The PDK used here is ASAP7 with modified .lib files: the timing, capacitance and power values were changed, while the .lef, .gds and wire RC files are unchanged. All results below are for the modified .lib, and differ from what the original PDK gives.

## src/rtl/vx_tcu_drl_acc_seq.sv

```systemverilog
// Purpose: sequences one multi-step dot-product request through an external combinational accumulator.
// Latency: response valid the cycle after the last operand fire (the cycle after accept when steps==0).
// Backpressure: one request in flight; operands stall freely in RUN, response held stable until rsp_ready.
//
// Ports:
//   clk, reset        - single clock, synchronous active-high reset
//   req_*             - request: id, step count (clamped to MAXK), C-term significand and sticky
//   op_*              - per-step product operands: N-1 lanes of significand, sticky and lane mask
//   acc_* (out)       - lanes driven to the combinational accumulator; C lane only on step 0
//   acc_sig, acc_sticky_in - accumulator result for the lanes currently driven
//   rsp_*             - accumulated significand/sticky with the request id
//   busy              - high whenever a request is in flight or awaiting rsp_ready
module vx_tcu_drl_acc_seq #(
  parameter           INSTANCE_ID = "",
  parameter int       N           = 5,
  parameter int       WI          = 26,
  parameter int       WO          = 30,
  parameter int       MAXK        = 8,
  localparam int      SW          = $clog2(MAXK + 1)
) (
  input  logic                  clk,
  input  logic                  reset,

  input  logic                  req_valid,
  output logic                  req_ready,
  input  logic [31:0]           req_id,
  input  logic [SW-1:0]         req_steps,
  input  logic [WI-1:0]         req_c_sig,
  input  logic                  req_c_sticky,

  input  logic                  op_valid,
  output logic                  op_ready,
  input  logic [(N-1)*WI-1:0]   op_sigs,
  input  logic [N-2:0]          op_sticky,
  input  logic [N-2:0]          op_mask,

  output logic                  acc_valid,
  output logic [31:0]           acc_req_id,
  output logic [N-2:0]          acc_lane_mask,
  output logic [N*WI-1:0]       acc_sigs,
  output logic [N-1:0]          acc_sticky,
  input  logic [WO-1:0]         acc_sig,
  input  logic                  acc_sticky_in,

  output logic                  rsp_valid,
  input  logic                  rsp_ready,
  output logic [31:0]           rsp_id,
  output logic [WO-1:0]         rsp_sig,
  output logic                  rsp_sticky,
  output logic                  busy
);

  typedef enum logic [1:0] {
    ST_IDLE = 2'd0,
    ST_RUN  = 2'd1,
    ST_DONE = 2'd2
  } state_e;

  localparam logic [SW-1:0] MAXK_SW = SW'(MAXK);

  state_e          state_q,    state_d;
  logic [31:0]     id_q,       id_d;
  logic [SW-1:0]   steps_q,    steps_d;
  logic [WI-1:0]   c_sig_q,    c_sig_d;
  logic            c_sticky_q, c_sticky_d;
  logic [WO-1:0]   sum_q,      sum_d;
  logic            sticky_q,   sticky_d;
  logic [SW-1:0]   step_cnt_q, step_cnt_d;

  logic [SW-1:0]   steps_clamped;
  logic            last_step;

  assign steps_clamped = (req_steps > MAXK_SW) ? MAXK_SW : req_steps;
  assign last_step     = (step_cnt_q == steps_q - SW'(1));

  always_comb begin
    state_d       = state_q;
    id_d          = id_q;
    steps_d       = steps_q;
    c_sig_d       = c_sig_q;
    c_sticky_d    = c_sticky_q;
    sum_d         = sum_q;
    sticky_d      = sticky_q;
    step_cnt_d    = step_cnt_q;

    req_ready     = 1'b0;
    op_ready      = 1'b0;
    acc_valid     = 1'b0;
    acc_req_id    = id_q;
    acc_lane_mask = '0;
    acc_sigs      = '0;
    acc_sticky    = '0;
    rsp_valid     = 1'b0;
    rsp_id        = '0;
    rsp_sig       = '0;
    rsp_sticky    = 1'b0;
    busy          = (state_q != ST_IDLE);

    case (state_q)
      ST_IDLE: begin
        req_ready = 1'b1;
        if (req_valid) begin
          id_d       = req_id;
          steps_d    = steps_clamped;
          c_sig_d    = req_c_sig;
          c_sticky_d = req_c_sticky;
          step_cnt_d = '0;
          if (steps_clamped == '0) begin
            // Nothing to accumulate: the result is just the C term.
            sum_d    = {{(WO-WI){req_c_sig[WI-1]}}, req_c_sig};
            sticky_d = req_c_sticky;
            state_d  = ST_DONE;
          end else begin
            sum_d    = '0;
            sticky_d = 1'b0;
            state_d  = ST_RUN;
          end
        end
      end

      ST_RUN: begin
        op_ready                     = 1'b1;
        acc_valid                    = op_valid;
        acc_lane_mask                = op_mask;
        acc_sigs[(N-1)*WI-1:0]       = op_sigs;
        acc_sticky[N-2:0]            = op_sticky;
        // The C term is folded in exactly once, on the first step.
        if (step_cnt_q == '0) begin
          acc_sigs[(N-1)*WI +: WI]   = c_sig_q;
          acc_sticky[N-1]            = c_sticky_q;
        end
        if (op_valid) begin
          sum_d      = sum_q + acc_sig;
          sticky_d   = sticky_q | acc_sticky_in;
          step_cnt_d = step_cnt_q + SW'(1);
          if (last_step) begin
            state_d  = ST_DONE;
          end
        end
      end

      ST_DONE: begin
        rsp_valid  = 1'b1;
        rsp_id     = id_q;
        rsp_sig    = sum_q;
        rsp_sticky = sticky_q;
        if (rsp_ready) begin
          state_d  = ST_IDLE;
        end
      end

      default: begin
        state_d = ST_IDLE;
      end
    endcase

    // Reset silences every output, including req_ready, for its full duration.
    if (reset) begin
      req_ready     = 1'b0;
      op_ready      = 1'b0;
      acc_valid     = 1'b0;
      acc_req_id    = '0;
      acc_lane_mask = '0;
      acc_sigs      = '0;
      acc_sticky    = '0;
      rsp_valid     = 1'b0;
      rsp_id        = '0;
      rsp_sig       = '0;
      rsp_sticky    = 1'b0;
      busy          = 1'b0;
    end
  end

  always_ff @(posedge clk) begin
    if (reset) begin
      state_q    <= ST_IDLE;
      id_q       <= '0;
      steps_q    <= '0;
      c_sig_q    <= '0;
      c_sticky_q <= 1'b0;
      sum_q      <= '0;
      sticky_q   <= 1'b0;
      step_cnt_q <= '0;
    end else begin
      state_q    <= state_d;
      id_q       <= id_d;
      steps_q    <= steps_d;
      c_sig_q    <= c_sig_d;
      c_sticky_q <= c_sticky_d;
      sum_q      <= sum_d;
      sticky_q   <= sticky_d;
      step_cnt_q <= step_cnt_d;
    end
  end

`ifdef DBG_TRACE_TCU
  always_ff @(posedge clk) begin
    if (!reset) begin
      if (req_valid && req_ready)
        $display("%t: %s acc-seq req id=0x%0h steps=%0d c=0x%0h c_sticky=%0b",
                 $time, INSTANCE_ID, req_id, steps_clamped, req_c_sig, req_c_sticky);
      if (op_valid && op_ready)
        $display("%t: %s acc-seq step id=0x%0h cnt=%0d mask=0x%0h acc=0x%0h sticky=%0b",
                 $time, INSTANCE_ID, id_q, step_cnt_q, op_mask, acc_sig, acc_sticky_in);
      if (rsp_valid && rsp_ready)
        $display("%t: %s acc-seq rsp id=0x%0h sig=0x%0h sticky=%0b",
                 $time, INSTANCE_ID, rsp_id, rsp_sig, rsp_sticky);
    end
  end
`endif

endmodule
```

## config.mk

```make
export PLATFORM = asap7
export DESIGN_NAME = vx_tcu_drl_acc_seq
export DESIGN_NICKNAME = d
export VERILOG_FILES = /design/src/rtl/vx_tcu_drl_acc_seq.sv
export SDC_FILE = /design/constraint.sdc
export NUM_CORES = 1
export LEC_CHECK = 0
export BUFFER_PORTS_ARGS = -buffer_cell BUFx2_ASAP7_75t_R
export CORE_MARGIN = 0.5
export CORE_UTILIZATION = 45
export CORNER = WC
export CTS_CLUSTER_DIAMETER = 30
export CTS_CLUSTER_SIZE = 8
export DETAILED_ROUTE_END_ITERATION = 10
export GPL_TIMING_DRIVEN = 0
export PLACE_DENSITY = 0.8
export SKIP_CTS_REPAIR_TIMING = 1
export SLEW_MARGIN = 20
export SYNTH_ARGS = -nofsm -noshare
export SYNTH_HDL_FRONTEND = slang
export SYNTH_SLANG_ARGS = --single-unit
export WC_NLDM_LIB_FILES = /design/modified/asap7sc7p5t_AO_RVT_SS_nldm_211120.lib /design/modified/asap7sc7p5t_INVBUF_RVT_SS_nldm_220122.lib /design/modified/asap7sc7p5t_OA_RVT_SS_nldm_211120.lib /design/modified/asap7sc7p5t_SIMPLE_RVT_SS_nldm_211120.lib /design/modified/asap7sc7p5t_SEQ_RVT_SS_nldm_220123.lib
```

## constraint.sdc

```tcl
# times in ps, capacitances in fF
create_clock -name clk -period 640 [get_ports clk]
set_input_delay 32 -clock clk [delete_from_list [all_inputs] [get_ports clk]]
set_output_delay 32 -clock clk [all_outputs]
set_load 2 [all_outputs]
```

## asap7_excerpts/config.mk

```make
# Some lines of asap7/config.mk
# The design's config.mk overrides what is set with ?=.
export DONT_USE_CELLS          = *x1p*_ASAP7* *xp*_ASAP7*
export DONT_USE_CELLS          += SDF* ICG*
export PLACE_DENSITY ?= 0.60
export MIN_ROUTING_LAYER       ?= M2
export MIN_CLK_ROUTING_LAYER   ?= M4
export MAX_ROUTING_LAYER       ?= M7
```

## asap7_excerpts/tech.lef

```lef
# Some lines of asap7/lef/asap7_tech_1x_201209.lef
LAYER M1
  TYPE ROUTING ;
  DIRECTION VERTICAL ;
  PITCH 0.036 ;
  WIDTH 0.018 ;
END M1
LAYER M2
  TYPE ROUTING ;
  DIRECTION HORIZONTAL ;
  WIDTH 0.018 ;
  PITCH 0.045 0.036 ;
END M2
LAYER M3
  TYPE ROUTING ;
  DIRECTION VERTICAL ;
  PITCH 0.036 ;
  WIDTH 0.018 ;
END M3
LAYER M4
  TYPE ROUTING ;
  DIRECTION HORIZONTAL ;
  PITCH 0.048 ;
  WIDTH 0.024 ;
END M4
LAYER M5
  TYPE ROUTING ;
  DIRECTION VERTICAL ;
  PITCH 0.048 ;
  WIDTH 0.024 ;
END M5
LAYER M6
  TYPE ROUTING ;
  DIRECTION HORIZONTAL ;
  PITCH 0.064 ;
  WIDTH 0.032 ;
END M6
LAYER M7
  TYPE ROUTING ;
  DIRECTION VERTICAL ;
  PITCH 0.064 ;
  WIDTH 0.032 ;
  TYPE ROUTING ;
  DIRECTION VERTICAL ;
END M7
# Some lines of asap7/lef/asap7sc7p5t_28_R_1x_220121a.lef
SITE asap7sc7p5t
  CLASS CORE ;
  SIZE 0.054 BY 0.270 ;
END asap7sc7p5t
```

## asap7_excerpts/setRC.tcl

```tcl
# Some lines of asap7/setRC.tcl
# kohm/um and fF/um, for estimates until the routed wires are extracted.
set_layer_rc -layer M2 -resistance 4.62311E-02 -capacitance 1.84542E-01
set_layer_rc -layer M3 -resistance 3.63251E-02 -capacitance 1.53955E-01
set_layer_rc -layer M4 -resistance 2.03083E-02 -capacitance 1.89434E-01
set_layer_rc -layer M5 -resistance 1.93005E-02 -capacitance 1.71593E-01
set_layer_rc -layer M6 -resistance 1.18619E-02 -capacitance 1.76146E-01
set_layer_rc -layer M7 -resistance 1.25311E-02 -capacitance 1.47030E-01
set_wire_rc -signal -resistance 3.23151E-02 -capacitance 1.73323E-01
set_wire_rc -clock -resistance 5.13971E-02 -capacitance 1.44549E-01
```

## asap7_excerpts/modified/cells.lib

```liberty
/* modified .lib (not the original values) */
/* An excerpt, not the whole library; the values are the modified ones that the flow read. It holds,
   for a selection of cell families, the type with the most total area after synthesis (run 1). It
   also covers part of the worst setup path after synthesis (run 1). Delay tables are given for some
   arcs of that path, cut to the rows and columns near its slews and loads. Of an arc's conditions,
   only those that set its delay on the path are kept. Further tables are examples, with their first
   few index points only. Units and nominal conditions, the same in each file, are given once. Other
   cells, attributes and tables are omitted. */
/* /design/modified/asap7sc7p5t_AO_RVT_SS_nldm_211120.lib (modified) */
library (asap7sc7p5t_AO_RVT_SS_nldm_211120) {
  delay_model : table_lookup;
  capacitive_load_unit (1,ff);
  leakage_power_unit : "1pW";
  time_unit : "1ps";
  voltage_unit : "1V";
  nom_voltage : 0.63;
  lu_table_template (delay_template_7x7_x1) {
    variable_1 : input_net_transition;
    variable_2 : total_output_net_capacitance;
  }
  cell (AO21x1_ASAP7_75t_R) {
    area : 0.08748;
    leakage_power () {
      value : 2505.04;
    }
    pin (Y) {
      direction : output;
      function : "(A1 * A2) + (B)";
      max_capacitance : 46.08;
    }
    pin (A1) {
      direction : input;
      capacitance : 0.622552;
    }
    pin (A2) {
      direction : input;
      capacitance : 0.639185;
    }
    pin (B) {
      direction : input;
      capacitance : 0.640261;
    }
  }
  cell (AO32x1_ASAP7_75t_R) {
    area : 0.11664;
    pin (Y) {
      direction : output;
      function : "(A1 * A2 * A3) + (B1 * B2)";
      max_capacitance : 46.08;
      timing () {
        related_pin : "A3";
        timing_sense : positive_unate;
        timing_type : combinational;
        when : "(A1 * A2 * B1 * !B2)";
        cell_rise (delay_template_7x7_x1) {
          index_1 ("5, 10, 20, 40");
          index_2 ("0.72, 1.44, 2.88");
          values ( \
            "35.7071, 42.0305, 53.0305", \
            "37.0096, 43.3333, 54.3316", \
            "39.2997, 45.6173, 56.6124", \
            "43.3609, 49.6894, 60.7168" \
          );
        }
      }
    }
    pin (A1) {
      direction : input;
      capacitance : 0.565043;
    }
    pin (A2) {
      direction : input;
      capacitance : 0.463253;
    }
    pin (A3) {
      direction : input;
      capacitance : 0.521696;
    }
    pin (B1) {
      direction : input;
      capacitance : 0.502624;
    }
    pin (B2) {
      direction : input;
      capacitance : 0.451444;
    }
  }
}
/* /design/modified/asap7sc7p5t_INVBUF_RVT_SS_nldm_220122.lib (modified) */
library (asap7sc7p5t_INVBUF_RVT_SS_nldm_211120) {
  lu_table_template (delay_template_7x7_x1) {
    variable_1 : input_net_transition;
    variable_2 : total_output_net_capacitance;
  }
  cell (BUFx2_ASAP7_75t_R) {
    area : 0.0729;
    leakage_power () {
      value : 2112.21;
    }
    pin (Y) {
      direction : output;
      function : "A";
      max_capacitance : 92.16;
    }
    pin (A) {
      direction : input;
      capacitance : 0.450785;
    }
  }
  cell (BUFx6f_ASAP7_75t_R) {
    area : 0.1458;
    pin (Y) {
      direction : output;
      function : "A";
      max_capacitance : 184.32;
      timing () {
        related_pin : "A";
        timing_sense : positive_unate;
        timing_type : combinational;
        cell_fall (delay_template_7x7_x1) {
          index_1 ("20, 40");
          index_2 ("2.88, 5.76");
          values ( \
            "29.0963, 32.5144", \
            "36.0457, 39.4872" \
          );
        }
      }
    }
    pin (A) {
      direction : input;
      capacitance : 0.996124;
    }
  }
  cell (INVx1_ASAP7_75t_R) {
    area : 0.04374;
    leakage_power () {
      value : 876.876;
    }
    pin (Y) {
      direction : output;
      function : "!A";
      max_capacitance : 46.08;
      timing () {
        related_pin : "A";
        timing_sense : negative_unate;
        timing_type : combinational;
        cell_fall (delay_template_7x7_x1) {
          index_1 ("40, 80, 160");
          index_2 ("1.44, 2.88");
          values ( \
            "23.7688, 32.2434", \
            "32.5774, 44.4681", \
            "44.3085, 60.6933" \
          );
        }
      }
    }
    pin (A) {
      direction : input;
      capacitance : 0.515102;
    }
  }
}
/* /design/modified/asap7sc7p5t_OA_RVT_SS_nldm_211120.lib (modified) */
library (asap7sc7p5t_OA_RVT_SS_nldm_211120) {
  lu_table_template (delay_template_7x7_x1) {
    variable_1 : input_net_transition;
    variable_2 : total_output_net_capacitance;
  }
  cell (OA211x2_ASAP7_75t_R) {
    area : 0.11664;
    leakage_power () {
      value : 3344.63;
    }
    pin (Y) {
      direction : output;
      function : "(A1 * B * C) + (A2 * B * C)";
      max_capacitance : 92.16;
      timing () {
        related_pin : "A2";
        timing_sense : positive_unate;
        timing_type : combinational;
        cell_fall (delay_template_7x7_x1) {
          index_1 ("10, 20, 40, 80, 160");
          index_2 ("1.44, 2.88");
          values ( \
            "50.0065, 56.1222", \
            "52.4528, 58.554", \
            "58.2497, 64.3504", \
            "70.5449, 76.6304", \
            "88.66, 95.2225" \
          );
        }
      }
    }
    pin (A1) {
      direction : input;
      capacitance : 0.429892;
    }
    pin (A2) {
      direction : input;
      capacitance : 0.457333;
    }
    pin (B) {
      direction : input;
      capacitance : 0.346695;
    }
    pin (C) {
      direction : input;
      capacitance : 0.356398;
    }
  }
}
/* /design/modified/asap7sc7p5t_SIMPLE_RVT_SS_nldm_211120.lib (modified) */
library (asap7sc7p5t_SIMPLE_RVT_SS_nldm_211120) {
  lu_table_template (delay_template_7x7_x1) {
    variable_1 : input_net_transition;
    variable_2 : total_output_net_capacitance;
  }
  power_lut_template (power_template_7x7_x1) {
    variable_1 : input_transition_time;
    variable_2 : total_output_net_capacitance;
  }
  cell (AND2x2_ASAP7_75t_R) {
    area : 0.08748;
    leakage_power () {
      value : 3884.55;
    }
    pin (Y) {
      direction : output;
      function : "(A * B)";
      max_capacitance : 92.16;
      timing () {
        related_pin : "A";
        timing_sense : positive_unate;
        timing_type : combinational;
        cell_fall (delay_template_7x7_x1) {
          index_1 ("20, 40");
          index_2 ("1.44, 2.88");
          values ( \
            "40.4881, 45.9999", \
            "49.0812, 54.5724" \
          );
        }
      }
      internal_power () {
        related_pin : "B";
        rise_power (power_template_7x7_x1) {
          index_1 ("5, 10, 20");
          index_2 ("1.44, 2.88, 5.76");
          values ( \
            "0.162452, 0.169531, 0.175817", \
            "0.160465, 0.167075, 0.173533", \
            "0.156311, 0.162432, 0.16853" \
          );
        }
      }
    }
    pin (A) {
      direction : input;
      capacitance : 0.407221;
    }
    pin (B) {
      direction : input;
      capacitance : 0.446253;
    }
  }
  cell (FAx1_ASAP7_75t_R) {
    area : 0.20412;
    pin (CON) {
      direction : output;
      function : "(!A * !B) + (!A * !CI) + (!B * !CI)";
      max_capacitance : 46.08;
      timing () {
        related_pin : "CI";
        timing_sense : negative_unate;
        timing_type : combinational;
        when : "(!A * B)";
        cell_rise (delay_template_7x7_x1) {
          index_1 ("10, 20");
          index_2 ("1.44, 2.88");
          values ( \
            "52.0278, 76.9022", \
            "55.659, 80.6584" \
          );
        }
      }
    }
    pin (SN) {
      direction : output;
      function : "(A * B * !CI) + (A * !B * CI) + (!A * B * CI) + (!A * !B * !CI)";
      max_capacitance : 46.08;
    }
    pin (A) {
      direction : input;
      capacitance : 1.73186;
    }
    pin (B) {
      direction : input;
      capacitance : 1.89496;
    }
    pin (CI) {
      direction : input;
      capacitance : 1.43798;
    }
  }
  cell (MAJx2_ASAP7_75t_R) {
    area : 0.13122;
    leakage_power () {
      value : 3390.22;
    }
    pin (Y) {
      direction : output;
      function : "(A * B) + (A * C) + (B * C)";
      max_capacitance : 92.16;
    }
    pin (A) {
      direction : input;
      capacitance : 0.572556;
    }
    pin (B) {
      direction : input;
      capacitance : 1.07762;
    }
    pin (C) {
      direction : input;
      capacitance : 0.9091;
    }
  }
  cell (NAND2x1_ASAP7_75t_R) {
    area : 0.08748;
    leakage_power () {
      value : 1183.08;
    }
    pin (Y) {
      direction : output;
      function : "(!A) + (!B)";
      max_capacitance : 46.08;
      timing () {
        related_pin : "A";
        timing_sense : negative_unate;
        timing_type : combinational;
        cell_rise (delay_template_7x7_x1) {
          index_1 ("5, 10");
          index_2 ("0.72, 1.44");
          values ( \
            "15.7, 20.6783", \
            "17.4246, 22.4456" \
          );
        }
      }
    }
    pin (A) {
      direction : input;
      capacitance : 1.03589;
    }
    pin (B) {
      direction : input;
      capacitance : 1.03538;
    }
  }
  cell (NOR2x1_ASAP7_75t_R) {
    area : 0.08748;
    leakage_power () {
      value : 1663.61;
    }
    pin (Y) {
      direction : output;
      function : "(!A * !B)";
      max_capacitance : 46.08;
      timing () {
        related_pin : "A";
        timing_sense : negative_unate;
        timing_type : combinational;
        cell_rise (delay_template_7x7_x1) {
          index_1 ("5, 10");
          index_2 ("0.72, 1.44");
          values ( \
            "19.662, 26.2187", \
            "21.9633, 28.5686" \
          );
        }
      }
      internal_power () {
        related_pin : "B";
        rise_power (power_template_7x7_x1) {
          index_1 ("5, 10");
          index_2 ("0.72, 1.44, 2.88");
          values ( \
            "0.193388, 0.196203, 0.197748", \
            "0.188203, 0.191579, 0.194403" \
          );
        }
      }
    }
    pin (A) {
      direction : input;
      capacitance : 0.855587;
    }
    pin (B) {
      direction : input;
      capacitance : 0.869645;
    }
  }
  cell (OR2x2_ASAP7_75t_R) {
    area : 0.08748;
    leakage_power () {
      value : 2549.81;
    }
    pin (Y) {
      direction : output;
      function : "(A) + (B)";
      max_capacitance : 92.16;
    }
    pin (A) {
      direction : input;
      capacitance : 0.425731;
    }
    pin (B) {
      direction : input;
      capacitance : 0.438139;
    }
  }
  cell (OR3x2_ASAP7_75t_R) {
    area : 0.10206;
    pin (Y) {
      direction : output;
      function : "(A) + (B) + (C)";
      max_capacitance : 92.16;
      timing () {
        related_pin : "B";
        timing_sense : positive_unate;
        timing_type : combinational;
        cell_fall (delay_template_7x7_x1) {
          index_1 ("5, 10, 20");
          index_2 ("2.88, 5.76, 11.52");
          values ( \
            "61.8567, 72.3738, 89.7598", \
            "63.0701, 73.6381, 91.0171", \
            "65.2844, 75.8439, 93.2521" \
          );
        }
      }
    }
    pin (A) {
      direction : input;
      capacitance : 0.494766;
    }
    pin (B) {
      direction : input;
      capacitance : 0.457884;
    }
    pin (C) {
      direction : input;
      capacitance : 0.484466;
    }
  }
  cell (XNOR2x2_ASAP7_75t_R) {
    area : 0.16038;
    leakage_power () {
      value : 5051.14;
    }
    pin (Y) {
      direction : output;
      function : "(A * B) + (!A * !B)";
      max_capacitance : 92.16;
    }
    pin (A) {
      direction : input;
      capacitance : 1.04654;
    }
    pin (B) {
      direction : input;
      capacitance : 0.996198;
    }
  }
  cell (XOR2x2_ASAP7_75t_R) {
    area : 0.16038;
    pin (Y) {
      direction : output;
      function : "(A * !B) + (!A * B)";
      max_capacitance : 92.16;
      timing () {
        related_pin : "B";
        timing_sense : negative_unate;
        timing_type : combinational;
        when : "A";
        cell_rise (delay_template_7x7_x1) {
          index_1 ("10, 20, 40, 80");
          index_2 ("1.44, 2.88");
          values ( \
            "64.1927, 71.9045", \
            "68.7463, 76.4645", \
            "77.314, 85.0109", \
            "90.091, 97.7686" \
          );
        }
      }
    }
    pin (A) {
      direction : input;
      capacitance : 0.982816;
    }
    pin (B) {
      direction : input;
      capacitance : 1.04534;
    }
  }
}
/* /design/modified/asap7sc7p5t_SEQ_RVT_SS_nldm_220123.lib (modified) */
library (asap7sc7p5t_SEQ_RVT_SS_nldm_220123) {
  lu_table_template (delay_template_7x7) {
    variable_1 : input_net_transition;
    variable_2 : total_output_net_capacitance;
  }
  power_lut_template (passive_power_template_7x1) {
    variable_1 : input_transition_time;
  }
  cell (DFFHQNx1_ASAP7_75t_R) {
    area : 0.2916;
    leakage_power () {
      value : 3683.44;
    }
    pin (QN) {
      direction : output;
      function : "IQN";
      max_capacitance : 46.08;
      timing () {
        related_pin : "CLK";
        timing_sense : non_unate;
        timing_type : rising_edge;
        cell_rise (delay_template_7x7) {
          index_1 ("5, 10, 20");
          index_2 ("1.44, 2.88");
          values ( \
            "69.6466, 81.0326", \
            "71.2862, 82.6776", \
            "74.6307, 86.0178" \
          );
        }
      }
    }
    pin (CLK) {
      direction : input;
      capacitance : 0.433239;
      internal_power () {
        when : "(!D * !QN)";
        fall_power (passive_power_template_7x1) {
          index_1 ("5, 10");
          values ( \
            "0.505458, 0.503103" \
          );
        }
      }
    }
    pin (D) {
      direction : input;
      capacitance : 0.508984;
    }
    ff (IQN,IQNN) {
      clocked_on : "CLK";
      next_state : "!D";
    }
  }
}
```

Results with the modified .lib:
Word-level counts from Yosys, hierarchy flattened --
Cells that the tools add are included.
Word-level totals: register bits 100, input port bits 211, output and inout bits 239
Cells by class: $add $sub $neg 3, magnitude comparators 1, eq/ne operators 7, mux-type cells 42, bitwise operators 1, reduce and logical (&&, ||, !) cells 8
Operator list (number):
- $mux W130 | 2
- $mux W30 | 5
- $mux W32 | 3
- $pmux W30 S2 | 1
- $add A30 B30 Y30 | 1
- $mux W26 | 1
- $mux W4 | 5
- $mux W1 | 15
- $mux W2 | 5
- $mux W5 | 2
- $logic_not A4 Y1 | 2
- $ne A2 B2 Y1 const B | 4
- $pmux W4 S2 | 1
- $pmux W2 S3 | 1
- $add A4 B1 Y4 const B | 1
- $eq A4 B4 Y1 | 1
- $gt A4 B4 Y1 const B | 1
- $reduce_and A4 Y1 | 1
- $reduce_bool A2 Y1 | 2
- $sub A4 B1 Y4 const B | 1
- $reduce_and A3 Y1 | 1
- $eq A2 B1 Y1 const B | 1
- $eq A2 B2 Y1 const B | 1
- $logic_not A2 Y1 | 1
- other kinds (3) | 3

Longest topological paths before layout --
Gate-level depths: netlist (run 1).
depth after elaboration 6, depth in mapped cells 13

Worst setup path after synthesis (run 1) --
No wires, ideal clock.
path type register to register, from register sum_q[0], to register sum_q[24], setup time 27.3 ps, data arrival time 665.9 ps, path slack -53.2 ps, stages on the path, launching flop included 13, buffers on the path 1, clock period less this slack 693.2 ps, cell sequence DFFHQNx1 INVx1 AND2x2 FAx1 MAJx2 AOI211x1 OA211x2 BUFx6f OA211x2 OR3x2 AO21x1 XOR2x2 AO32x1
On the way: word-level cells in the longest chain between the ends 3
Ends and longest elaborated chain:
- start: declaration | RTL line 66 | logic [WO-1:0] sum_q, sum_d;
- start signal: assignment | RTL line 190 | sum_q <= sum_d;
- $add A30 B30 Y30 | RTL line 133 | sum_d = sum_q + acc_sig;
- $mux W30 | RTL line 132 | if (op_valid) begin
- $pmux W30 S2 | RTL line 99 | case (state_q)
No other way between the ends. The select of a mux whose other input is x is not followed. A chain may end at the register's enable or synchronous reset.

Final worst setup path (run 1) --
Same ends and word-level chain as after synthesis.

Use of the excerpt's cells after synthesis (run 1) --
Cells by type:
- DFFHQNx1 | number 100, area 29.160 um2
- AND2x2 | number 153, area 13.384 um2
- NOR2x1 | number 133, area 11.635 um2
- OA211x2 | number 87, area 10.148 um2
- BUFx2 | number 137, area 9.987 um2
- NAND2x1 | number 81, area 7.086 um2
- XNOR2x2 | number 40, area 6.415 um2
- AO21x1 | number 48, area 4.199 um2
- INVx1 | number 60, area 2.624 um2
- AO32x1 | number 18, area 2.100 um2
- OR2x2 | number 16, area 1.400 um2
- XOR2x2 | number 8, area 1.283 um2
- MAJx2 | number 6, area 0.787 um2
- FAx1 | number 1, area 0.204 um2
- BUFx6f | number 1, area 0.146 um2
- OR3x2 | number 1, area 0.102 um2
- types not in the excerpt (22) | number 186, area 21.622 um2
- all cells | number 1076, area 122.282 um2

Worst setup path after synthesis (run 1), arc by arc --
No wires, ideal clock.
Launch: path type register to register, launch clock arrival 0.0 ps
Arc by arc:
- DFFHQNx1 | pins CLK->QN, edges rise->rise, input transition 0.0 ps, load capacitance 2.36 fF, arc delay 75.3 ps
- INVx1 | pins A->Y, edges rise->fall, input transition 47.1 ps, load capacitance 1.65 fF, arc delay 26.7 ps
- AND2x2 | pins A->Y, edges fall->fall, input transition 28.1 ps, load capacitance 1.44 fF, arc delay 44.0 ps
- FAx1 | pins CI->CON, edges fall->rise, input transition 18.1 ps, load capacitance 1.91 fF, arc delay 63.0 ps
- MAJx2 | pins C->Y, edges rise->rise, input transition 115.6 ps, load capacitance 2.00 fF, arc delay 79.5 ps
- AOI211x1 | pins C->Y, edges rise->fall, input transition 34.5 ps, load capacitance 0.97 fF, arc delay 23.0 ps
- OA211x2 | pins A2->Y, edges fall->fall, input transition 45.7 ps, load capacitance 1.00 fF, arc delay 58.1 ps
- BUFx6f | pins A->Y, edges fall->fall, input transition 22.2 ps, load capacitance 4.19 fF, arc delay 31.4 ps
- OA211x2 | pins A2->Y, edges fall->fall, input transition 14.7 ps, load capacitance 0.46 fF, arc delay 47.0 ps
- OR3x2 | pins B->Y, edges fall->fall, input transition 19.5 ps, load capacitance 4.71 fF, arc delay 71.9 ps
- AO21x1 | pins A1->Y, edges fall->fall, input transition 41.5 ps, load capacitance 1.04 fF, arc delay 45.3 ps
- XOR2x2 | pins B->Y, edges fall->rise, input transition 20.0 ps, load capacitance 0.52 fF, arc delay 63.8 ps
- AO32x1 | pins A3->Y, edges rise->rise, input transition 18.0 ps, load capacitance 0.51 fF, arc delay 37.0 ps
End of the path: data arrival time 665.9 ps, data required time 612.7 ps, path slack -53.2 ps

Results with the modified .lib:
==> results.md, run 1 <==
* WL M3 at 1850 µm
* Final Setup Violations at 7
* Detailed placement HPWL at 3160 µm
* Reg2Reg Depth at 11
* N_diodes at 0
* Switching share of total power at 0.322
* M4 GRT Util at 0.0446
* Top FF cell, synth: DFFHQNx1
* Worst R2R Setup Slack at -35 ps
* Post-Syn Area at 122 µm²
* P per Cell Area at 3530 mW/mm²
* Family with the most delay on the worst path: compound AO/OA/AOI/OAI gates
* Psw at 0.000187 W
* Via count normalized by instance count at 6.96
* Min-delay worst type: in -> reg
* Cell count of the worst hold path at 4
* Die area at 306 µm²
* Detail Route Antenna Nets at 0
* First-pass GRT wire length at 5610 µm
* Routed wire length at 3860 µm
* Failing checks: negative setup slack
* Largest stage delay, worst path at 93 ps
* Int Pwr at 0.000391 W
* Via count at 11892
* Yosys warns at 1
* Most common cell after layout, fill and taps aside: BUFx2
* FF+latch area at 29.2 µm²
* Dpl cells at 1641
* Post-synthesis sequential area ratio at 0.238
* Die Width at 17.5 µm
* IO Port Bufs at 445
* Bufs and invs on worst path at 1
* Area growth from synthesis to layout at 34.8%
* 1st-iter DRT viols at 294
* Mapped Cells at 1076
* CTS tree: done
* Chip height at 17.5 µm
* Layout cell share with drive strength beyond 1 at 0.642
* Max cap viols at 0
* Clock root cell: BUFx4
* DR pass1 iterations at 4
* Relative slew margins at 0.526
* RR Endpoint: sum_q[24]$_SDFFE_PP0P_
* Overall Power at 0.000582 W
* Synthesized net count at 1288
* Crit-path cells: INVx2, AND2x4, FAx1, MAJx2, AOI211x1, OA211x2, OA211x2, OR3x2, AO21x1, XOR2x2, AO32x1
* Starting Density at 0.460
* Req. time, crit path at 719 ps
* M2 wire length at 1220 µm
* Reg-to-Reg Start: sum_q[0]$_SDFFE_PP0P_
* Ys async rst share at 0
* Combinational power share at 0.477
* Crit. End Element: register
* Finished Layout Cells at 1708
* RSZ-0062 raised after global routing: true
* Post-layout minimum cycle time at 675 ps
* Fin. max-slew vios at 0
* Critical Path Start: sum_q[0]$_SDFFE_PP0P_
* M4 WL at 508 µm
* Final worst setup slack at -35.2 ps
* DRC Markers at 0
* Run status: finished with violations
* Clock sink count at 100
* Worst vdd ir at 1.42 mV
* Clock power frac at 0.165
* Vias in the first global route at 10931
* Core Area at 266 µm²
* Fill cells at 1505
* Clock Skew at 8.57 ps
* Critical Path Source Type: register
* Max Freq at 1480 MHz
* Cell row count at 60
* H-tree Lvls at 3
* Hold Path Origin: req_c_sig[0]
* Crit-path slowest cell: DFFHQNx1
* Syn_area_per_cell at 0.114 µm²
* Ports at 450
* GR Layer Usage M3 at 0.300
* Clk slew on worst S/H paths at 50 ps
* Endpoints failing hold at 0
* Wire per inst at 2.26 µm
* Clock Latency Late Sink at 101 ps
* Max FO, Critical Path at 4
* Hold EP: sum_q[0]$_SDFFE_PP0P_
* Worst-Margin Slew at 152 ps
* Multi-input combinational cell area at 80.2 µm²
* CP arrival at 755 ps
* Total gr overflow at 0
* Most frequent CP cell: OA211x2
* Library cells used by synthesis at 38
* Reg power frac at 0.359
* Largest net degree at the start of global routing at 19
* Busiest grt layer: M3
* CTS buffer count at 9
* Commonest non-fill, non-tap cells in the layout: 620 x BUFx2, 152 x AND2x2, 132 x NOR2x1
* Total Nets Final at 1795
* Crit Path Class: reg -> reg
* Synthesis-stage register bit count at 100
* Overall Global Routing Usage at 0.146
* Leak pwr at 3140 nW
* M2 usage in global routing at 0.296
* Fin crit share at 1.06
* Bufs on Longest Clock Path at 2
* Gp weighted congestion at 0.581
[metal layers]
layer / up-vias / share of wire
M7: - / 0
M6: 0 / 0
M5: 0 / 0.075
M4: 301 / 0.13
M3: 1006 / 0.48
M2: 6008 / 0.32
M1: 4577 / -
[tightest hold or removal path: stages]
cell     delay (ps)
BUFx2            26
AO32x1           35
AOI22x1          17
NOR2x1           19
[worst max-delay path by stage]
| stage | endpoint | cells past startpoint |
|---|---|---|
| after floorplan | sum_q[24]$_SDFFE_PP0P_ | 12 |
| after global placement | sum_q[20]$_SDFFE_PP0P_ | 12 |
| after detailed placement | sum_q[20]$_SDFFE_PP0P_ | 12 |
| after CTS | sum_q[24]$_SDFFE_PP0P_ | 12 |
| after global routing | sum_q[24]$_SDFFE_PP0P_ | 11 |
| final | sum_q[24]$_SDFFE_PP0P_ | 11 |
[logic make-up (layout without fill, tap and decap cells)]
family | count (synthesis) | count (layout) | share of synthesized area
adder cells (fa/ha/maj) | 7 | 7 | 0.00811
XOR/XNOR | 52 | 52 | 0.0687
AND/OR/NAND/NOR | 454 | 454 | 0.331
AO/OA/AOI/OAI | 260 | 260 | 0.247
buffers and inverters | 203 | 715 | 0.107
flip-flops | 100 | 100 | 0.238
[registers in the layout, indices dropped and copies added (netlist names)]
signal and flops:
c_sig_q 26, c_sticky_q 1, id_q 32, state_q 2
step_cnt_q 4, steps_q 4, sticky_q 1, sum_q 30
[stage by stage]
step | utilization | TNS [ps] | hold WS, ps | area, µm² | worst slack, ps
finish | 0.620 | -134 | 3.87 | 165 | -35.2
global route | 0.620 | -202 | 0.901 | 165 | -42.3
CTS | 0.604 | -1117 | -31.5 | 161 | -80.2
detailed placement | 0.595 | -340 | 78.4 | 158 | -70.4
global placement | 0.595 | -322 | 77.0 | 158 | -69.1
floorplan | - | -95.7 | 52.2 | 122 | -33.5
[power by group through the flow]
stage | Clock, W | Combinational (W) | Sequential (W)
floorplan | 0 | 0.000202 | 0.000213
global placement | 0 | 0.000265 | 0.000215
detailed placement | 0 | 0.000267 | 0.000215
CTS | 0.0000965 | 0.000268 | 0.000209
global route | 0.000101 | 0.000287 | 0.000210
finish | 0.0000959 | 0.000277 | 0.000209
[cells in the mapped netlist, types with 2 or more instances]
master | count | area [µm²]
OR2x2 | 16 | 1.40
AO32x1 | 18 | 2.10
BUFx3 | 3 | 0.262
MAJx2 | 6 | 0.787
OA31x2 | 3 | 0.656
OA21x2 | 39 | 3.98
AO21x1 | 48 | 4.20
NAND2x1 | 81 | 7.09
AO22x1 | 9 | 1.18
BUFx2 | 137 | 9.99
AO221x1 | 15 | 2.19
OA22x2 | 2 | 0.292
AO31x2 | 3 | 0.700
INVx2 | 2 | 0.117
AOI22x1 | 2 | 0.292
XNOR2x1 | 4 | 0.700
AOI211x1 | 7 | 1.22
XNOR2x2 | 40 | 6.42
NOR2x1 | 133 | 11.6
AND3x1 | 31 | 2.71
AND5x1 | 2 | 0.233
XOR2x2 | 8 | 1.28
AND2x2 | 153 | 13.4
NAND3x1 | 4 | 0.642
OR4x1 | 6 | 0.612
OA211x2 | 87 | 10.1
AOI21x1 | 11 | 1.28
INVx1 | 60 | 2.62
OAI21x1 | 14 | 1.63
DFFHQNx1 | 100 | 29.2
OR3x1 | 11 | 0.962
AND4x1 | 15 | 1.53
[final cells by class]
type                       instances  area share
timing repair buffer             501       0.224
inverter                          62      0.0167
multi-input combinational        773       0.486
tap                              120      0.0212
sequential                       100       0.177
buffer                           136      0.0605
clock inverter                     6     0.00805
clock buffer                      10     0.00628
Note: power is estimated with default switching activity, not from simulation.
==> run 2, diff against run 1 <==
--- a/config.mk
+++ b/config.mk
@@ -6,14 +6,17 @@
 export NUM_CORES = 1
 export LEC_CHECK = 0
 export BUFFER_PORTS_ARGS = -buffer_cell BUFx2_ASAP7_75t_R
+export CAP_MARGIN = 20
+export CELL_PAD_IN_SITES_DETAIL_PLACEMENT = 1
+export CELL_PAD_IN_SITES_GLOBAL_PLACEMENT = 2
 export CORE_MARGIN = 0.5
-export CORE_UTILIZATION = 45
+export CORE_UTILIZATION = 25
 export CORNER = WC
 export CTS_CLUSTER_DIAMETER = 30
 export CTS_CLUSTER_SIZE = 8
 export DETAILED_ROUTE_END_ITERATION = 10
 export GPL_TIMING_DRIVEN = 0
-export PLACE_DENSITY = 0.8
+export PLACE_DENSITY_LB_ADDON = 0.1
 export SKIP_CTS_REPAIR_TIMING = 1
 export SLEW_MARGIN = 20
 export SYNTH_ARGS = -nofsm -noshare
Results with the modified .lib:
==> run 2 against run 1 <==
  * The flow still finishes with violations (negative setup slack)
  * Critical path depth did not move
  * Sequential share of layout area rose by 0.11 points
  * Worst setup slack improved by 0.39 ps
  * Sequential cell count did not move
  * First-iteration DRC count fell by 33%
  * Largest power group unchanged
==> results.md, run 2 (synthesis results as in run 1) <==
* Overall Global Routing Usage at 0.0994 (-0.0462)
* Relative slew margins at 0.528 (+0.00207)
* Clock Skew at 4.86 ps (-3.70 ps)
* Detail Route Antenna Nets at 0 (unchanged)
* Post-layout minimum cycle time at 675 ps (-0.391 ps)
* Crit-path slowest cell: DFFHQNx1
* Chip height at 23.1 µm (+32%)
* Max Freq at 1480 MHz (about the same)
* Bufs and invs on worst path at 1 (unchanged)
* Largest regs: id_q (32), sum_q (30), c_sig_q (26)
* Max FO, Critical Path at 5 (+1)
* Ports at 450 (unchanged)
* Crit-path cells: INVx2, AND2x4, FAx1, MAJx2, AOI211x1, OA211x2, OA211x2, OR3x2, AO21x1, XOR2x2, AO32x1
* Crit. End Element: register
* Total gr overflow at 0 (unchanged)
* Die Width at 23.1 µm (+32%)
* Gp weighted congestion at 0.557 (-4.0%)
* Reg2Reg Depth at 11 (unchanged)
* DR pass1 iterations at 5 (+1)
* 1st-iter DRT viols at 196 (-33%)
* Min-delay worst type: in -> reg
* Overall Power at 0.000619 W (+6.5%)
* Die area at 534 µm² (+75%)
* Core Area at 482 µm² (+81%)
* Vias in the first global route at 10938 (+0.064%)
* N_diodes at 0 (unchanged)
* Routed wire length at 4530 µm (+17%)
* Critical Path Source Type: register
* Layout cell share with drive strength beyond 1 at 0.634 (-0.00808)
* Leak pwr at 3120 nW (-0.63%)
* Fin. max-slew vios at 0 (unchanged)
* Commonest non-fill, non-tap cells in the layout: 582 x BUFx2, 152 x AND2x2, 132 x NOR2x1
* RSZ-0062 raised after global routing: true
* Bufs on Longest Clock Path at 2 (unchanged)
* Most common cell after layout, fill and taps aside: BUFx2
* Total Nets Final at 1761 (-1.9%)
* Reg-to-Reg Start: sum_q[0]$_SDFFE_PP0P_
* Starting Density at 0.254 (-0.206)
* Max reg flops at 32 (unchanged)
* First-pass GRT wire length at 6460 µm (+15%)
* CTS tree: done
* Worst R2R Setup Slack at -35 ps (about the same)
* Run status: finished with violations
* Fill cells at 3055 (+100%)
* Fin crit share at 1.05 (about the same)
* Detailed placement HPWL at 3710 µm (+18%)
* Clock Latency Late Sink at 84 ps (-17 ps)
* Clk slew on worst S/H paths at 30 ps (-20 ps)
* Cell row count at 81 (+35%)
* Hold Path Origin: reset
* CTS buffer count at 9 (unchanged)
* Setup slack after placement at -79.8 ps (-9.39 ps)
* Largest stage delay, worst path at 90 ps (-3 ps)
* IO Port Bufs at 445 (unchanged)
* Largest net degree at the start of global routing at 17 (-2)
* Cell count of the worst hold path at 2 (-2)
* P per Cell Area at 3780 mW/mm² (+7.1%)
* Area growth from synthesis to layout at 34.0%
* Levels on crit path at 11 (unchanged)
* Worst vdd ir at 1.60 mV (+13%)
* CP arrival at 740 ps (-14 ps)
* Critical Path Start: sum_q[0]$_SDFFE_PP0P_
* Via count normalized by instance count at 6.83 (-2.0%)
* Clock sink count at 100 (unchanged)
* Via count at 11705 (-1.6%)
* Worst-Margin Slew at 151 ps (-0.663 ps)
* Final worst setup slack at -34.8 ps (+0.391 ps)
* Crit Path Class: reg -> reg
* Req. time, crit path at 705 ps (-14 ps)
* Final Setup Violations at 7 (unchanged)
* Max cap viols at 0 (unchanged)
* Endpoints failing hold at 0 (unchanged)
* Clock root cell: BUFx8
* WHS at 6.77 ps (+2.90 ps)
* Family with the most delay on the worst path: compound AO/OA/AOI/OAI gates
* Wire per inst at 2.64 µm (+17%)
* DRC Markers at 0 (unchanged)
* Most frequent CP cell: OA211x2
* Top reg by flops: id_q
* H-tree Lvls at 3 (unchanged)
* Failing checks: negative setup slack
==> run 2: routing by layer <==
layer	GRT usage	wire length (µm)	vias to the layer above	part of all wire
M5	0.0360	245	0	0.054
M4	0.0369	429	234	0.095
M3	0.188	2010	754	0.44
M6	0	0	0	0
M2	0.227	1850	6210	0.41
M1	-	-	4507	-
M7	0	0	-	0
==> run 2: stage by stage <==
stage	area (µm²)	util	std cells	setup TNS [ps]
floorplan	122	-	1076	-95.7
global placement	160	0.331	1683	-423
detailed placement	160	0.331	1683	-426
CTS	162	0.337	1698	-969
global route	164	0.340	1715	-364
finish	164	0.340	1715	-179
==> run 2: path summary, 6_finish.rpt <==
path | to
worst min register to register | c_sticky_q$_SDFFE_PP0P_
worst min-delay path | sum_q[0]$_SDFFE_PP0P_
worst max register to register | sum_q[24]$_SDFFE_PP0P_
worst max-delay path | sum_q[24]$_SDFFE_PP0P_
==> run 2: final cells by class <==
| type | instances | area [µm²] | share of cell area |
|---|---|---|---|
| multi-input combinational | 773 | 80.2 | 0.489 |
| timing repair buffer | 465 | 34.2 | 0.209 |
| sequential | 100 | 29.2 | 0.178 |
| buffer | 138 | 10.1 | 0.0618 |
| tap | 162 | 4.72 | 0.0288 |
| inverter | 62 | 2.76 | 0.0168 |
| clock buffer | 11 | 2.08 | 0.0127 |
| clock inverter | 4 | 0.598 | 0.00365 |
==> run 2: worst register-to-register path, stage delays in order, from the launching register on <==
cell and delay [ps]:
DFFHQNx1 90, INVx2 20, AND2x4 35, FAx1 58
MAJx2 76, AOI211x1 26, OA211x2 73, OA211x2 56
OR3x2 73, AO21x1 47, XOR2x2 64, AO32x1 37
==> run 2: power by group <==
part	switching (W)	internal (W)
registers	0.0000177	0.000191
clock network	0.0000567	0.0000774
logic	0.000114	0.000159
==> run 3, diff against run 2 <==
--- a/config.mk
+++ b/config.mk
@@ -10,7 +10,7 @@
 export CELL_PAD_IN_SITES_DETAIL_PLACEMENT = 1
 export CELL_PAD_IN_SITES_GLOBAL_PLACEMENT = 2
 export CORE_MARGIN = 0.5
-export CORE_UTILIZATION = 25
+export CORE_UTILIZATION = 30
 export CORNER = WC
 export CTS_CLUSTER_DIAMETER = 30
 export CTS_CLUSTER_SIZE = 8
==> constraint.sdc (replaced) <==
# times in ps, capacitances in fF
create_clock -name clk -period 865 [get_ports clk]
set_input_delay 43.25 -clock clk [delete_from_list [all_inputs] [get_ports clk]]
set_output_delay 43.25 -clock clk [all_outputs]
set_load 2 [all_outputs]
Results with the modified .lib:
==> run 3 against run 2 <==
  * The flow now finishes without violations
  * Combinational power shrank 27%
  * Cell count shrank 1.4%
  * Non-clock buffer count shrank 11
  * Global-route usage grew 1.0 points
  * Clock power shrank 45%
  * Worst setup slack gained 140 ps
  * Sequential cell count is the same
  * Via count shrank 1.3%
  * Critical path type unchanged
  * Critical endpoint unchanged
  * Highest routed layer unchanged
==> results.md, run 3 (synthesis results as in run 1) <==
* Run status: finished, final reports clean
* P per Cell Area at 2650 mW/mm² (-30%)
* Max cap viols at 0 (unchanged)
* Crit. End Element: register
* Die Width at 21.2 µm (-8.3%)
* Fin crit share at 0.876 (-0.178)
* Critical Path Source Type: register
* Detail Route Antenna Nets at 0 (unchanged)
* Relative slew margins at 0.483 (-0.0450)
* Overall Power at 0.000429 W (-31%)
* Gp weighted congestion at 0.564 (+1.3%)
* Most frequent CP cell: OA211x2
* Clock Latency Late Sink at 105 ps (+21 ps)
* N_diodes at 0 (unchanged)
* Overall Global Routing Usage at 0.109 (+0.0101)
* Final instance area at 162 µm² (-1.4%)
* Core Area at 402 µm² (-16%)
* Min-delay worst type: in -> reg
* Wire per inst at 2.47 µm (-6.4%)
* Detailed placement HPWL at 3410 µm (-8.1%)
* Die area at 449 µm² (-16%)
* 1st-iter DRT viols at 246 (+26%)
* Crit-path cells: INVx1, AND2x2, FAx1, MAJx2, AOI211x1, OA211x2, BUFx6f, OA211x2, OR3x2, AO21x1, XOR2x2, AO32x1
* DRC Markers at 0 (unchanged)
* Bufs on Longest Clock Path at 2 (unchanged)
* Largest regs: id_q (32), sum_q (30), c_sig_q (26)
* Cell Area, Placed at 159 µm² (-0.31%)
* First-pass GRT wire length at 6180 µm (-4.2%)
* Ports at 450 (unchanged)
* Total Nets Final at 1750 (-0.62%)
* Crit Path Class: reg -> reg
* CTS tree: done
* CP arrival at 840 ps (+100 ps)
* Max Freq at 1320 MHz (-11%)
* Reg2Reg Depth at 12 (+1)
* Layout cell share with drive strength beyond 1 at 0.629 (-0.00432)
* Most common cell after layout, fill and taps aside: BUFx2
* H-tree Lvls at 3 (unchanged)
* Chip height at 21.2 µm (-8.3%)
* Total gr overflow at 0 (unchanged)
* Post-layout minimum cycle time at 758 ps (+83.0 ps)
* Clock Skew at 10.9 ps (+6.01 ps)
* Fin Setup TNS at 0 ps (+179 ps)
* Fill cells at 2807 (-8.1%)
* Finished Layout Cells at 1691 (-1.4%)
* Worst-Margin Slew at 165 ps (+14.4 ps)
* Crit-path slowest cell: DFFHQNx1
* Max reg flops at 32 (unchanged)
* Endpoints failing hold at 0 (unchanged)
* Max FO, Critical Path at 6 (+1)
* Largest net degree at the start of global routing at 19 (+2)
* Final Setup Violations at 0 (-7)
* RSZ-0062 raised after global routing: false
* Via count at 11555 (-1.3%)
* Via count normalized by instance count at 6.83 (+0.12%)
* Leak pwr at 3060 nW (-2.0%)
* Largest stage delay, worst path at 96 ps (+5 ps)
* DR pass1 iterations at 4 (-1)
* Req. time, crit path at 947 ps (+242 ps)
* IO Port Bufs at 445 (unchanged)
* Dpl cells at 1669 (-0.83%)
* Commonest non-fill, non-tap cells in the layout: 588 x BUFx2, 153 x AND2x2, 133 x NOR2x1
* Clock root cell: BUFx4
* Fin. max-slew vios at 0 (unchanged)
* Clk slew on worst S/H paths at 50 ps (+21 ps)
* Cell count of the worst hold path at 2 (unchanged)
* Clock sink count at 100 (unchanged)
* Routed wire length at 4180 µm (-7.7%)
* Starting Density at 0.304 (+0.0501)
* Area growth from synthesis to layout at 32.2%
* Top reg by flops: id_q
* Cell row count at 74 (-8.6%)
* Vias in the first global route at 11010 (+0.66%)
* CTS buffer count at 9 (unchanged)
* Worst vdd ir at 0.846 mV (-47%)
==> run 3: cell type report <==
cell class | count | area (µm²) | share of cell area
multi-input cells | 773 | 80.0 | 0.495
repair buffers | 451 | 32.9 | 0.203
flip-flops and latches | 100 | 29.2 | 0.180
plain buffers | 141 | 10.4 | 0.0643
well taps | 148 | 4.32 | 0.0267
inverters | 62 | 2.74 | 0.0170
clock inverters | 6 | 1.09 | 0.00677
clock buffers | 10 | 1.04 | 0.00641
==> run 3: worst paths after layout <==
path / slack, ps / to / from
setup / recovery: 107 / sum_q[24]$_SDFFE_PP0P_ / sum_q[0]$_SDFFE_PP0P_
hold / removal: 4 / sum_q[0]$_SDFFE_PP0P_ / reset
setup reg to reg: 107 / sum_q[24]$_SDFFE_PP0P_ / sum_q[0]$_SDFFE_PP0P_
hold reg to reg: 79 / c_sticky_q$_SDFFE_PP0P_ / c_sticky_q$_SDFFE_PP0P_
==> run 3: critical path: cells and delay by family, from the launching register on <==
family / cells / cell delay, ps
AO/OA/AOI/OAI: 5 / 228
adder cells (fa/ha/maj): 2 / 153
AND/OR/NAND/NOR: 2 / 127
flip-flops: 1 / 96
XOR/XNOR: 1 / 66
buffers and inverters: 2 / 63
==> run 3: metrics by stage <==
step           hold slack [ps]  setup WS (ps)  utilization
3_3_place_gp              77.7            121        0.395
2_1_floorplan             63.4            172            -
4_1_cts                  -20.2            106        0.400
3_5_place_dp              78.7            115        0.395
6_report                  3.96            107        0.402
5_1_grt                  0.582           77.1        0.402
==> run 3: report_power, final <==
| part | switching [W] | total (W) | internal (W) |
|---|---|---|---|
| combinational | 0.0000831 | 0.000201 | 0.000115 |
| sequential | 0.0000132 | 0.000154 | 0.000141 |
| clock | 0.0000436 | 0.0000735 | 0.0000298 |
==> run 3: layer usage <==
metal  global-route usage  wire length, µm  up-vias
M2                  0.252             1730     6159
M7                      0                0        -
M5                 0.0320              186        0
M4                 0.0390              386      224
M1                      -                -     4487
M3                  0.211             1880      685
M6                      0                0        0
